### src/rtl/tdm_demux_pkg.sv
// Shared definitions for the microwave TDM link: FSM encoding and the
// default geometry that the mux-side and demux-side instances must agree on.
package tdm_demux_pkg;

    typedef enum logic {
        ST_HUNT   = 1'b0,
        ST_LOCKED = 1'b1
    } tdm_state_e;

    localparam int TDM_WIDTH    = 1;
    localparam int TDM_CHANNELS = 2;
    localparam int TDM_SLOT_W   = 1;

endpackage : tdm_demux_pkg

### src/rtl/tdm_slot_counter.sv
// Modulo-CHANNELS slot counter: loads 1 on a sync capture, advances on a
// free-running capture, and flags the last slot so the frame can be closed.
module tdm_slot_counter #(
    parameter int CHANNELS = 2,
    parameter int SLOT_W   = 1
) (
    input  logic              clk,
    input  logic              rst_n,
    input  logic              load_one_i,
    input  logic              advance_i,
    output logic [SLOT_W-1:0] slot_o,
    output logic              wrap_o
);

    localparam logic [SLOT_W-1:0] LAST_SLOT = SLOT_W'(CHANNELS - 1);
    localparam logic [SLOT_W-1:0] ONE       = SLOT_W'(1);

    logic [SLOT_W-1:0] slot_q, slot_d;

    always_comb begin
        slot_d = slot_q;
        // A sync capture fills slot 0, so the next expected slot is 1.
        if (load_one_i) begin
            slot_d = ONE;
        end else if (advance_i) begin
            slot_d = (slot_q == LAST_SLOT) ? '0 : slot_q + ONE;
        end
    end

    always_ff @(posedge clk or negedge rst_n) begin
        if (!rst_n) begin
            slot_q <= '0;
        end else begin
            slot_q <= slot_d;
        end
    end

    assign slot_o = slot_q;
    assign wrap_o = (slot_q == LAST_SLOT);

endmodule : tdm_slot_counter

### src/rtl/tdm_demux.sv
// Receive side of the TDM link: hunts for frame_sync, then rebuilds one
// registered word per channel from the shared line, slot by slot.
module tdm_demux
    import tdm_demux_pkg::*;
#(
    parameter int WIDTH    = TDM_WIDTH,
    parameter int CHANNELS = TDM_CHANNELS,
    parameter int SLOT_W   = TDM_SLOT_W
) (
    input  logic                      clk,
    input  logic                      rst_n,
    input  logic                      enable,
    input  logic                      frame_sync,
    input  logic [WIDTH-1:0]          line_in,
    output logic [CHANNELS*WIDTH-1:0] ch_data,
    output logic [CHANNELS-1:0]       ch_valid,
    output logic [SLOT_W-1:0]         slot,
    output logic                      locked,
    output logic                      frame_done,
    output logic                      sync_err
);

    tdm_state_e                state_q, state_d;
    logic [CHANNELS*WIDTH-1:0] data_q, data_d;
    logic [CHANNELS-1:0]       valid_q, valid_d;
    logic                      frame_done_q, frame_done_d;
    logic                      sync_err_q, sync_err_d;
    logic                      load_one;
    logic                      advance;
    logic                      wrap;
    logic [SLOT_W-1:0]         slot_cur;

    tdm_slot_counter #(
        .CHANNELS (CHANNELS),
        .SLOT_W   (SLOT_W)
    ) u_slot_counter (
        .clk        (clk),
        .rst_n      (rst_n),
        .load_one_i (load_one),
        .advance_i  (advance),
        .slot_o     (slot_cur),
        .wrap_o     (wrap)
    );

    always_comb begin
        state_d      = state_q;
        data_d       = data_q;
        valid_d      = '0;
        frame_done_d = 1'b0;
        sync_err_d   = 1'b0;
        load_one     = 1'b0;
        advance      = 1'b0;
        if (enable) begin
            if (frame_sync) begin
                // Sync always wins, even over the last slot of a frame.
                data_d[0 +: WIDTH] = line_in;
                valid_d[0]         = 1'b1;
                load_one           = 1'b1;
                sync_err_d         = (state_q == ST_LOCKED) && (slot_cur != '0);
                state_d            = ST_LOCKED;
            end else if (state_q == ST_LOCKED) begin
                for (int k = 0; k < CHANNELS; k++) begin
                    if (slot_cur == SLOT_W'(k)) begin
                        data_d[k*WIDTH +: WIDTH] = line_in;
                        valid_d[k]               = 1'b1;
                    end
                end
                advance      = 1'b1;
                frame_done_d = wrap;
            end
        end
    end

    always_ff @(posedge clk or negedge rst_n) begin
        if (!rst_n) begin
            state_q      <= ST_HUNT;
            data_q       <= '0;
            valid_q      <= '0;
            frame_done_q <= 1'b0;
            sync_err_q   <= 1'b0;
        end else begin
            state_q      <= state_d;
            data_q       <= data_d;
            valid_q      <= valid_d;
            frame_done_q <= frame_done_d;
            sync_err_q   <= sync_err_d;
        end
    end

    assign ch_data    = data_q;
    assign ch_valid   = valid_q;
    assign slot       = slot_cur;
    assign locked     = (state_q == ST_LOCKED);
    assign frame_done = frame_done_q;
    assign sync_err   = sync_err_q;

endmodule : tdm_demux

### config.mk
export PLATFORM = asap7
export DESIGN_NAME = tdm_demux
export DESIGN_NICKNAME = d
export VERILOG_FILES = /design/src/rtl/tdm_demux_pkg.sv /design/src/rtl/tdm_slot_counter.sv /design/src/rtl/tdm_demux.sv
export SDC_FILE = /design/constraint.sdc
export NUM_CORES = 1
export LEC_CHECK = 0
export BUFFER_PORTS_ARGS = -buffer_cell BUFx2_ASAP7_75t_R
export CAP_MARGIN = 40
export CORE_AREA = 0.5 0.5 4.6 4.8
export CORNER = BC
export CTS_BUF_LIST = BUFx16f_ASAP7_75t_R
export DETAILED_ROUTE_END_ITERATION = 8
export DIE_AREA = 0 0 5.1 5.3
export GPL_ROUTABILITY_DRIVEN = 0
export GPL_TIMING_DRIVEN = 1
export PLACE_DENSITY = 0.53
export REMOVE_ABC_BUFFERS = 1
export SLEW_MARGIN = 20
export SYNTH_ARGS = -nofsm -noshare
export SYNTH_HDL_FRONTEND = slang
export SYNTH_SLANG_ARGS = --single-unit
### constraint.sdc
# times in ps, capacitances in fF
create_clock -name clk -period 240 [get_ports clk]
set_input_delay 48 -clock clk [delete_from_list [all_inputs] [get_ports clk]]
set_output_delay 48 -clock clk [all_outputs]
set_load 2 [all_outputs]
# Word-level counts from Yosys, hierarchy flattened
# Cells that the tools add are included.
# totals
output_inout_bits	8
ff_bits	8
wordCells	38
inputBits	5
# op_classes
eq_ne	1
addsub	1
n_bitwise	1
reduce_logical	6
muxes	22
# op_table
op	n
1-bit 2-to-1 mux	20
2-bit 2-to-1 mux	2
4-bit AND reduction	1
2-bit nonzero test	2
3-bit AND reduction	1
2-bit != test, second input constant	1
2-bit AND reduction	1
1-bit adder, second input constant	1
1-bit logical AND	1
1-bit inverter	1

# Longest topological paths before layout
# Gate-level depths: netlist of the first run.
# depth
ltp_word	5
mapped_depth	3
mapped_depth_nobuf	3

# By module
# Synthesis of the first run repeated with hierarchy kept, for this count alone.
# unflattened
cells_unflattened	37
area_unflattened_um2	5.351
# by_module_without_submodules
mod	area_each_um2	cells_each	seq_area_each_um2	instances
tdm_demux	4.549	31	2.654	1
tdm_slot_counter	0.802	6	0.379	1

# Least setup slack after synthesis of the first run
# No wires, ideal clock.
# synth_path
kind	register to output
start	reg valid_q[1] (netlist: ch_valid[1])
end	out ch_valid[1]
setup_slack_ps	126.5
required_time_ps	192.0
t_arrival_ps	65.5
stages_incl_launch_ff	3
path_cell_list	DFFASRHQNx1 INVx1 BUFx2
# synth_lines
item	line_no	source
start, declared	tdm_demux.sv:25	logic [CHANNELS-1:0] valid_q, valid_d;
start signal, assigned	tdm_demux.sv:84	valid_q <= valid_d;
end, declared	tdm_demux.sv:16	output logic [CHANNELS-1:0] ch_valid,
# No word-level cell between the ends.

# Worst setup path after layout of the first run
# layout_path
start	reg state_q (netlist: locked)
end	out locked
# layout_lines
item	line_no	source
start, declared	tdm_demux.sv:23	tdm_state_e state_q, state_d;
start signal, assigned	tdm_demux.sv:82	state_q <= state_d;
end, declared	tdm_demux.sv:18	output logic locked,
# No word-level cell between the ends.

==> out/qor.yml, run 1 <==
outcome: "finished clean"
ys_ff_latch: 7
io_pins: 13
die_h_um: 5.30
fillers: 89
dp.cells: 79
cts_tree: "built"
synth_cell_types: 16
drv_cap: 0
h-tree-depth: 1
arrival_ps: 108
slew_headroom_pct: 88.8
hold_viol: 0
post_cts_resized: 0
setup_viol_count_final: 0
synth_top_area_share_pct: 58.5
cts_buffers: 3
drive_gt1_share_pct: 45.3
synth_area_leaders: "DFFASRHQNx1 (59%), INVx1 (6.8%), OA21x2 (6.8%)"
fin_setup_tns_ps: 0
grt_usage_pct: 4.13
std_cell_rows: 15
seq_area_frac_synth_pct: 58.5
start_util_pct: 27.6
synthArstFlopShare_pct: 100
synth_top_cell_by_area: "DFFASRHQNx1"
cp-end-kind: "output pin"
dp_hpwl_um: 54.9
insertion_delay_ps: 27
critical_path_required_ps: 192
rsz0062_at_grt: "false"
worst_slew_pin_slew_ps: 35.8
avgRoutedWirePerCell_um: 0.855
drt_iter0_markers: 0
clock_path_buffers: 2
finalCritPeriodShare_pct: 65.1
netlist_area_um2: 4.53
viasPerCell: 3.99
yosys_warnings: 1
clk_pin_slew_ps: 6
vias: 331
nets: 59
crit_type: "register to output pin"
io_buffer_count: 12
grt_max_degree: 8
dieArea_um2: 27.0
root_buffer: "BUFx16f"
hold_buffers: 0
num_antenna_cells: 0
core_region_area_um2: 16.4
syn2layout_area_growth_pct: 65.0
synth_ff_type: "DFFASRHQNx1"
multiInputGateArea_um2: 1.27
critical_path.max_fanout: 4
power_density_nw_per_um2: 28400
drt_pass1_iterations: 1
postCtsSetupRepairBufs: 0
fmax_mhz: 6400
drc: 0
grt_pass1_wl_um: 118
p_leak_nw: 3.64
min_period_ps: 156
wl_um: 71
crit_path_start_kind: "register"
drv_slew: 0
avgSynthCellArea_um2: 0.142
worst_clock_skew_ps: 1.05
final_cells: 83
synthCells: 32
cts_sinks: 7
dieWidth_um: 5.10
max-vdd-ir-drop_v: 0.00571
grt_overflow_total: 0
grt_pass1_vias: 295
hold_class: "primary input to async pin"
seq_area_um2: 2.65
synthTopCellsByCount: "DFFASRHQNx1 (7), INVx1 (7), OA21x2 (3)"
ant_nets: 0
==> cells in the final DEF (no fill, tap or decap), drive strengths merged <==
| master | count |
|---|---|
| AND2 | 1 |
| OR4 | 1 |
| AND3 | 1 |
| INV | 11 |
| AO32 | 1 |
| DFFASRHQN | 7 |
| OR3 | 1 |
| NOR2 | 1 |
| BUF | 15 |
| TIEHI | 7 |
| AND4 | 1 |
| OA21 | 3 |
| AO21 | 3 |
==> critical path, stage by stage, from the launching register on <==
cell,delay (ps)
DFFASRHQNx1,51
INVx2,13
BUFx2,17
==> registers in the layout, indices dropped and copies added (netlist names) <==
signal / cells
u_slot_counter.slot_o: 1
ch_valid: 2
locked: 1
ch_data: 2
sync_err: 1
==> layer usage <==
layer	wire length, um	vias to the layer above	global-route usage, %
M1	-	133	-
M2	27	170	8.61
M3	32	19	6.24
M4	6	9	3.19
M5	5	0	3.00
M6	0	0	0
M7	0	-	0
==> kinds of logic after synthesis <==
logic type      Yosys count  synth area share [%]
compound gates            7                  15.4
buf+inv                  11                  12.5
flops                     7                  58.5
other cells               1                 0.965
simple gates              6                  12.5
==> power by group <==
part / switching (mW) / internal (mW)
Combinational: 0.0139 / 0.0134
Clock: 0.0269 / 0.114
Sequential: 0.00254 / 0.0415
Total: 0.0433 / 0.169
==> area by class of cell <==
cell class / count / share of cell area [%]
tie cells: 7 / 4.09
well taps: 30 / 11.7
clock buffers: 3 / 12.9
multi-input cells: 13 / 17.0
repair buffers: 12 / 11.7
clock inverters: 1 / 0.585
flip-flops and latches: 7 / 35.5
inverters: 10 / 6.63
==> path summary, 6_finish.rpt <==
path | start | endpoint | slack, ps | cells after the start
worst min-delay path | rst_n | u_slot_counter.slot_o$_DFFE_PN0P_ | 21 | 1
min in group clk | frame_sync | sync_err$_DFF_PN0_ | 38 | 2
worst max register to register | u_slot_counter.slot_o$_DFFE_PN0P_ | ch_data[1]$_DFFE_PN0P_ | 122 | 3
max in group asynchronous | rst_n | sync_err$_DFF_PN0_ | 211 | 1
worst max-delay path | locked$_DFFE_PN0P_ | locked | 84 | 2
worst min register to register | ch_data[1]$_DFFE_PN0P_ | ch_data[1]$_DFFE_PN0P_ | 50 | 2
==> through the flow <==
| stage | hold slack, ps | util [%] | instance area [um^2] | total power [mW] | worst slack [ps] |
|---|---|---|---|---|---|
| after floorplan | 31.1 | - | 4.72 | 0.0613 | 127 |
| after global placement | 49.9 | 39.5 | 6.47 | 0.0719 | 110 |
| after detailed placement | 50.2 | 39.5 | 6.47 | 0.0719 | 110 |
| after CTS | 20.8 | 45.6 | 7.48 | 0.214 | 83.6 |
| after global routing | 20.1 | 45.6 | 7.48 | 0.217 | 79.5 |
| final | 20.7 | 45.6 | 7.48 | 0.213 | 83.7 |
(Power assumes the default switching activity.)
==> inputs of run 2 (changes only) <==
PLACE_DENSITY = 0.55   (was 0.53)
clock period = 130 ps   (was 240 ps; I/O delays follow)
==> out/qor.yml, run 2 (synthesis gave the netlist of run 1 again) <==
outcome: "finished clean"  # unchanged
clock_path_buffers: 2  # unchanged
fmax_mhz: 8060
vias: 351  # was 331
ant_nets: 0  # unchanged
rrSetupSlack_ps: 6  # was 122 ps
r2r-end: "ch_data[1]$_DFFE_PN0P_"  # unchanged
seq_area_um2: 2.65  # unchanged
fillers: 87  # was 89
dieWidth_um: 5.10  # unchanged
wl_m2_um: 31  # was 27 um
hold_class: "primary input to async pin"  # unchanged
dieArea_um2: 27.0  # unchanged
die_h_um: 5.30  # unchanged
crit_path_start_kind: "register"  # unchanged
route.m3.wl_um: 29  # was 32 um
cp-end-kind: "output pin"  # unchanged
drt_pass1_iterations: 3  # was 1
drv_cap: 0  # unchanged
critical_path_required_ps: 104  # was 192 ps
crit_type: "register to output pin"  # unchanged
finalCritPeriodShare_pct: 95.5
grt.m2_usage_pct: 9.33  # was 8.61%
clk_pin_slew_ps: 6  # about the same
worst_slew_pin_slew_ps: 23.7  # was 35.8 ps
m3_usage_pct: 6.85  # was 6.24%
rsz0062_at_grt: "false"  # unchanged
grt_overflow_total: 0  # unchanged
cts_tree: "built"  # unchanged
crit_path_end: "locked"  # unchanged
drive_gt1_share_pct: 48.2  # was 45.3%
setup_viol_count_final: 0  # unchanged
drv_slew: 0  # unchanged
r2r_cells: 4  # was 3
grt_max_degree: 8  # unchanged
viasPerCell: 4.08  # was 3.99
cts_sinks: 7  # unchanged
syn2layout_area_growth_pct: 70.4  # was 65.0%
grt_pass1_wl_um: 131  # was 118 um
h-tree-depth: 1  # unchanged
core_region_area_um2: 16.4  # unchanged
grt.busiest_layer: "M2"  # unchanged
wl_m4_um: 7  # was 6 um
io_buffer_count: 12  # unchanged
critical_path.reg2reg.startpoint: "locked$_DFFE_PN0P_"  # was u_slot_counter.slot_o$_DFFE_PN0P_
grt_pass1_vias: 358  # was 295
arrival_ps: 98  # was 108 ps
drc: 0  # unchanged
dp_hpwl_um: 53.9  # was 54.9 um
max-vdd-ir-drop_v: 0.0130  # was 0.00571 V
grt_usage_pct: 4.49  # was 4.13%
root_buffer: "BUFx16f"  # unchanged
drt_iter0_markers: 5  # was 0
hold_viol: 0  # unchanged
cts_buffers: 3  # unchanged
insertion_delay_ps: 26  # was 27 ps
std_cell_rows: 15  # unchanged
final_common_cell: "BUFx2"  # unchanged
wl_um: 74  # was 71 um
grtUsagem4_pct: 2.65  # was 3.19%
start_util_pct: 27.6  # unchanged
nets: 62  # was 59
avgRoutedWirePerCell_um: 0.860  # was 0.855 um
slew_headroom_pct: 92.6  # was 88.8%
critical_path.max_fanout: 4  # unchanged
power_density_nw_per_um2: 51200  # was 28400 nW/um^2
crit_start: "locked$_DFFE_PN0P_"  # unchanged
worst_clock_skew_ps: 0.634  # was 1.05 ps
io_pins: 13  # unchanged
layout_common_cells: "BUFx2 (13), INVx1 (8), DFFASRHQNx1 (7), TIEHIx1 (7)"  # was BUFx2 (12), INVx1 (8), DFFASRHQNx1 (7), TIEHIx1 (7)
p_leak_nw: 3.85  # was 3.64 nW
fin_setup_tns_ps: 0  # unchanged
min_period_ps: 124
num_antenna_cells: 0  # unchanged
totalPowerFinal_uw: 396  # was 213 uW
multiInputGateArea_um2: 1.27  # unchanged
-- run 2: how the worst min path moves through the flow --
stage                     depth (start not counted)                endpoint  slack (ps)  start
after global routing                              2  ch_data[0]$_DFFE_PN0P_          10  rst_n
after detailed placement                          1      sync_err$_DFF_PN0_          31  rst_n
after floorplan                                   0  ch_data[0]$_DFFE_PN0P_           9  rst_n
after global placement                            1      sync_err$_DFF_PN0_          31  rst_n
final                                             2   ch_valid[1]$_DFF_PN0_          11  rst_n
after CTS                                         2  ch_data[0]$_DFFE_PN0P_          11  rst_n
-- run 2: worst max-delay path, stage by stage, from the launching register on --
cell and delay (ps):
DFFASRHQNx1 43, INVx2 11, BUFx2 16
-- run 2: layer usage --
| layer | share of wire (%) | up-vias |
|---|---|---|
| M1 | - | 139 |
| M2 | 42 | 183 |
| M3 | 39 | 20 |
| M4 | 9.5 | 9 |
| M5 | 8.1 | 0 |
| M6 | 0 | 0 |
| M7 | 0 | - |
-- run 2: through the flow --
| step | std cells | utilization [%] | cell area [um^2] | hold slack (ps) | setup slack, ps |
|---|---|---|---|---|---|
| CTS | 86 | 47.1 | 7.73 | 11.0 | 5.65 |
| global route | 86 | 47.1 | 7.73 | 10.1 | 2.55 |
| global placement | 79 | 39.5 | 6.47 | 31.3 | 14.3 |
| finish | 86 | 47.1 | 7.73 | 10.6 | 5.89 |
| detailed placement | 79 | 39.5 | 6.47 | 31.3 | 14.2 |
| floorplan | 37 | - | 4.72 | 9.10 | 16.8 |
-- run 2: where the power goes --
group | internal, mW | leakage (nW) | total, mW | switching [mW]
clock network | 0.211 | 0.995 | 0.261 | 0.0497
logic | 0.0273 | 2.05 | 0.0545 | 0.0272
registers | 0.0767 | 0.811 | 0.0804 | 0.00370
-- run 2: cell type report --
class,instances,share of cell area (%)
clock buffers,3,12.5
clock inverters,1,0.566
inverters,10,6.42
well taps,30,11.3
repair buffers,15,14.5
multi-input cells,13,16.4
flip-flops and latches,7,34.3
tie cells,7,3.96
-- run 2: timing repair --
action                                 4_1_cts  5_1_grt
hold buffers                                 1        0
setup endpoints to repair                    2        0
setup buffers                                2        0
endpoints found under the hold margin        7        0
gates resized for setup                      0        0
==> inputs of run 3 (changes only) <==
CTS_BUF_LIST = BUFx8_ASAP7_75t_R   (was BUFx16f_ASAP7_75t_R)
==> out/qor.yml, run 3 (synthesis gave the netlist of run 1 again) <==
cts_sinks: 7  # unchanged
wl_um: 69  # was 74 um
insertion_delay_ps: 31  # was 26 ps
final_util_pct: 44.6  # was 47.1%
hold_viol: 0  # unchanged
drt_pass1_iterations: 1  # was 3
avgRoutedWirePerCell_um: 0.802  # was 0.860 um
grt_max_degree: 8  # unchanged
dieArea_um2: 27.0  # unchanged
die_h_um: 5.30  # unchanged
crit_type: "register to output pin"  # unchanged
cts_tree: "built"  # unchanged
combPwrFrac_pct: 20.1  # was 13.8%
syn2layout_area_growth_pct: 61.4  # was 70.4%
finish.instance_area_um2: 7.32  # was 7.73 um^2
drc: 0  # unchanged
p_int_uw: 210  # was 315 uW
seqPwrFrac_pct: 29.2  # was 20.3%
hold_slack_ps: 4.12  # was 10.6 ps
crit_path_start_kind: "register"  # unchanged
grt_pass1_wl_um: 121  # was 131 um
switching_share_pct: 23.4  # was 20.4%
p_leak_nw: 3.41  # was 3.85 nW
io_buffer_count: 12  # unchanged
wl_m4_um: 5  # was 7 um
power_density_nw_per_um2: 37500  # was 51200 nW/um^2
io_pins: 13  # unchanged
start_util_pct: 27.6  # unchanged
drive_gt1_share_pct: 48.2  # unchanged
hold_class: "primary input to async pin"  # unchanged
r2r-end: "ch_data[1]$_DFFE_PN0P_"  # unchanged
dp_hpwl_um: 53.9  # unchanged
drv_cap: 0  # unchanged
cp-end-kind: "output pin"  # unchanged
outcome: "finished clean"  # unchanged
arrival_ps: 102  # was 98 ps
dieWidth_um: 5.10  # unchanged
finalCritPeriodShare_pct: 98.6  # was 95.5%
nets: 62  # unchanged
grt_overflow_total: 0  # unchanged
cts_buffers: 3  # unchanged
r2r_cells: 4  # unchanged
rrSetupSlack_ps: 6  # about the same
ant_nets: 0  # unchanged
p_sw_uw: 64.2  # was 80.6 uW
core_region_area_um2: 16.4  # unchanged
min_period_ps: 128  # was 124 ps
wl_m2_um: 30  # was 31 um
std_cell_rows: 15  # unchanged
final_common_cell: "BUFx2"  # unchanged
critical_path.max_fanout: 4  # unchanged
worst_slew_pin_slew_ps: 23.6  # was 23.7 ps
slew_headroom_pct: 92.6  # about the same
max-vdd-ir-drop_v: 0.00900  # was 0.0130 V
setup_viol_count_final: 0  # unchanged
rsz0062_at_grt: "true"  # was false
grt_pass1_vias: 335  # was 358
clock_path_buffers: 2  # unchanged
viasPerCell: 4.05  # was 4.08
drv_slew: 0  # unchanged
clk_pin_slew_ps: 7  # was 6 ps
root_buffer: "BUFx8"  # was BUFx16f
placed_area_um2: 6.47  # unchanged
route.m3.wl_um: 27  # was 29 um
h-tree-depth: 1  # unchanged
pwr-share-clk_pct: 50.7  # was 65.9%
worst_clock_skew_ps: 0.549  # was 0.634 ps
vias: 348  # was 351
critical_path_required_ps: 104  # about the same
critical_path.reg2reg.startpoint: "locked$_DFFE_PN0P_"  # unchanged
fmax_mhz: 7800  # was 8060 MHz
grt_usage_pct: 4.04  # was 4.49%
drt_iter0_markers: 0  # was 5
totalPowerFinal_uw: 274  # was 396 uW
layout_common_cells: "BUFx2 (11), INVx1 (8), DFFASRHQNx1 (7), TIEHIx1 (7), BUFx3 (4)"  # was BUFx2 (13), INVx1 (8), DFFASRHQNx1 (7), TIEHIx1 (7)
num_antenna_cells: 0  # unchanged
-- run 3: changes by cell type in the layout (fill, tap and decap cells not counted) --
| cell | delta |
|---|---|
| BUFx16f | -3 |
| BUFx8 | +3 |
| BUFx2 | -2 |
| BUFx3 | +2 |
-- run 3: power groups by stage --
stage                     clock network [mW]  registers [mW]  logic (mW)
final                                  0.139          0.0801      0.0551
after global routing                   0.144          0.0805      0.0579
after CTS                              0.141          0.0801      0.0548
after detailed placement                   0          0.0822      0.0503
after global placement                     0          0.0821      0.0507
after floorplan                            0          0.0817      0.0314
-- run 3: how the worst max path moves through the flow --
stage,start,to,depth (start not counted)
6_report,locked$_DFFE_PN0P_,locked,2
5_1_grt,locked$_DFFE_PN0P_,locked,2
4_1_cts,locked$_DFFE_PN0P_,locked,2
3_5_place_dp,u_slot_counter.slot_o$_DFFE_PN0P_,ch_data[1]$_DFFE_PN0P_,3
3_3_place_gp,u_slot_counter.slot_o$_DFFE_PN0P_,ch_data[1]$_DFFE_PN0P_,3
2_1_floorplan,locked$_DFFE_PN0P_,ch_data[1]$_DFFE_PN0P_,3
-- run 3: routing by layer --
metal	part of all wire (%)	global-route usage [%]	vias to the layer above
M1	-	-	139
M2	43	8.67	182
M3	39	6.24	18
M4	7.2	2.30	9
M5	7.2	3.33	0
M6	0	0	0
M7	0	0	-
-- run 3: layout make-up --
type / count / area, um^2
flip-flops and latches: 7 / 2.65
fillers: 92 / 9.08
repair buffers: 15 / 1.15
tie cells: 7 / 0.306
inverters: 10 / 0.496
multi-input cells: 13 / 1.27
clock buffers: 3 / 0.525
clock inverters: 1 / 0.0437
well taps: 30 / 0.875
-- run 3: timing repair --
item                                   in CTS  in global routing
setup endpoints to repair                   2                  2
setup buffers                               2                  0
resized for setup                           0                  2
hold buffers                                1                  0
endpoints found under the hold margin       7                  0
-- run 3: worst max-delay path: stages (launching register included) --
cell and delay [ps]:
DFFASRHQNx1 44, INVx2 12, BUFx3 15
-- run 3: metrics by stage --
step | TNS, ps | cells | setup slack [ps]
after global routing | -0.846 | 86 | -0.846
final | 0 | 86 | 1.78
after CTS | 0 | 86 | 0.345
after floorplan | 0 | 37 | 16.8
after detailed placement | 0 | 79 | 14.2
after global placement | 0 | 79 | 14.3
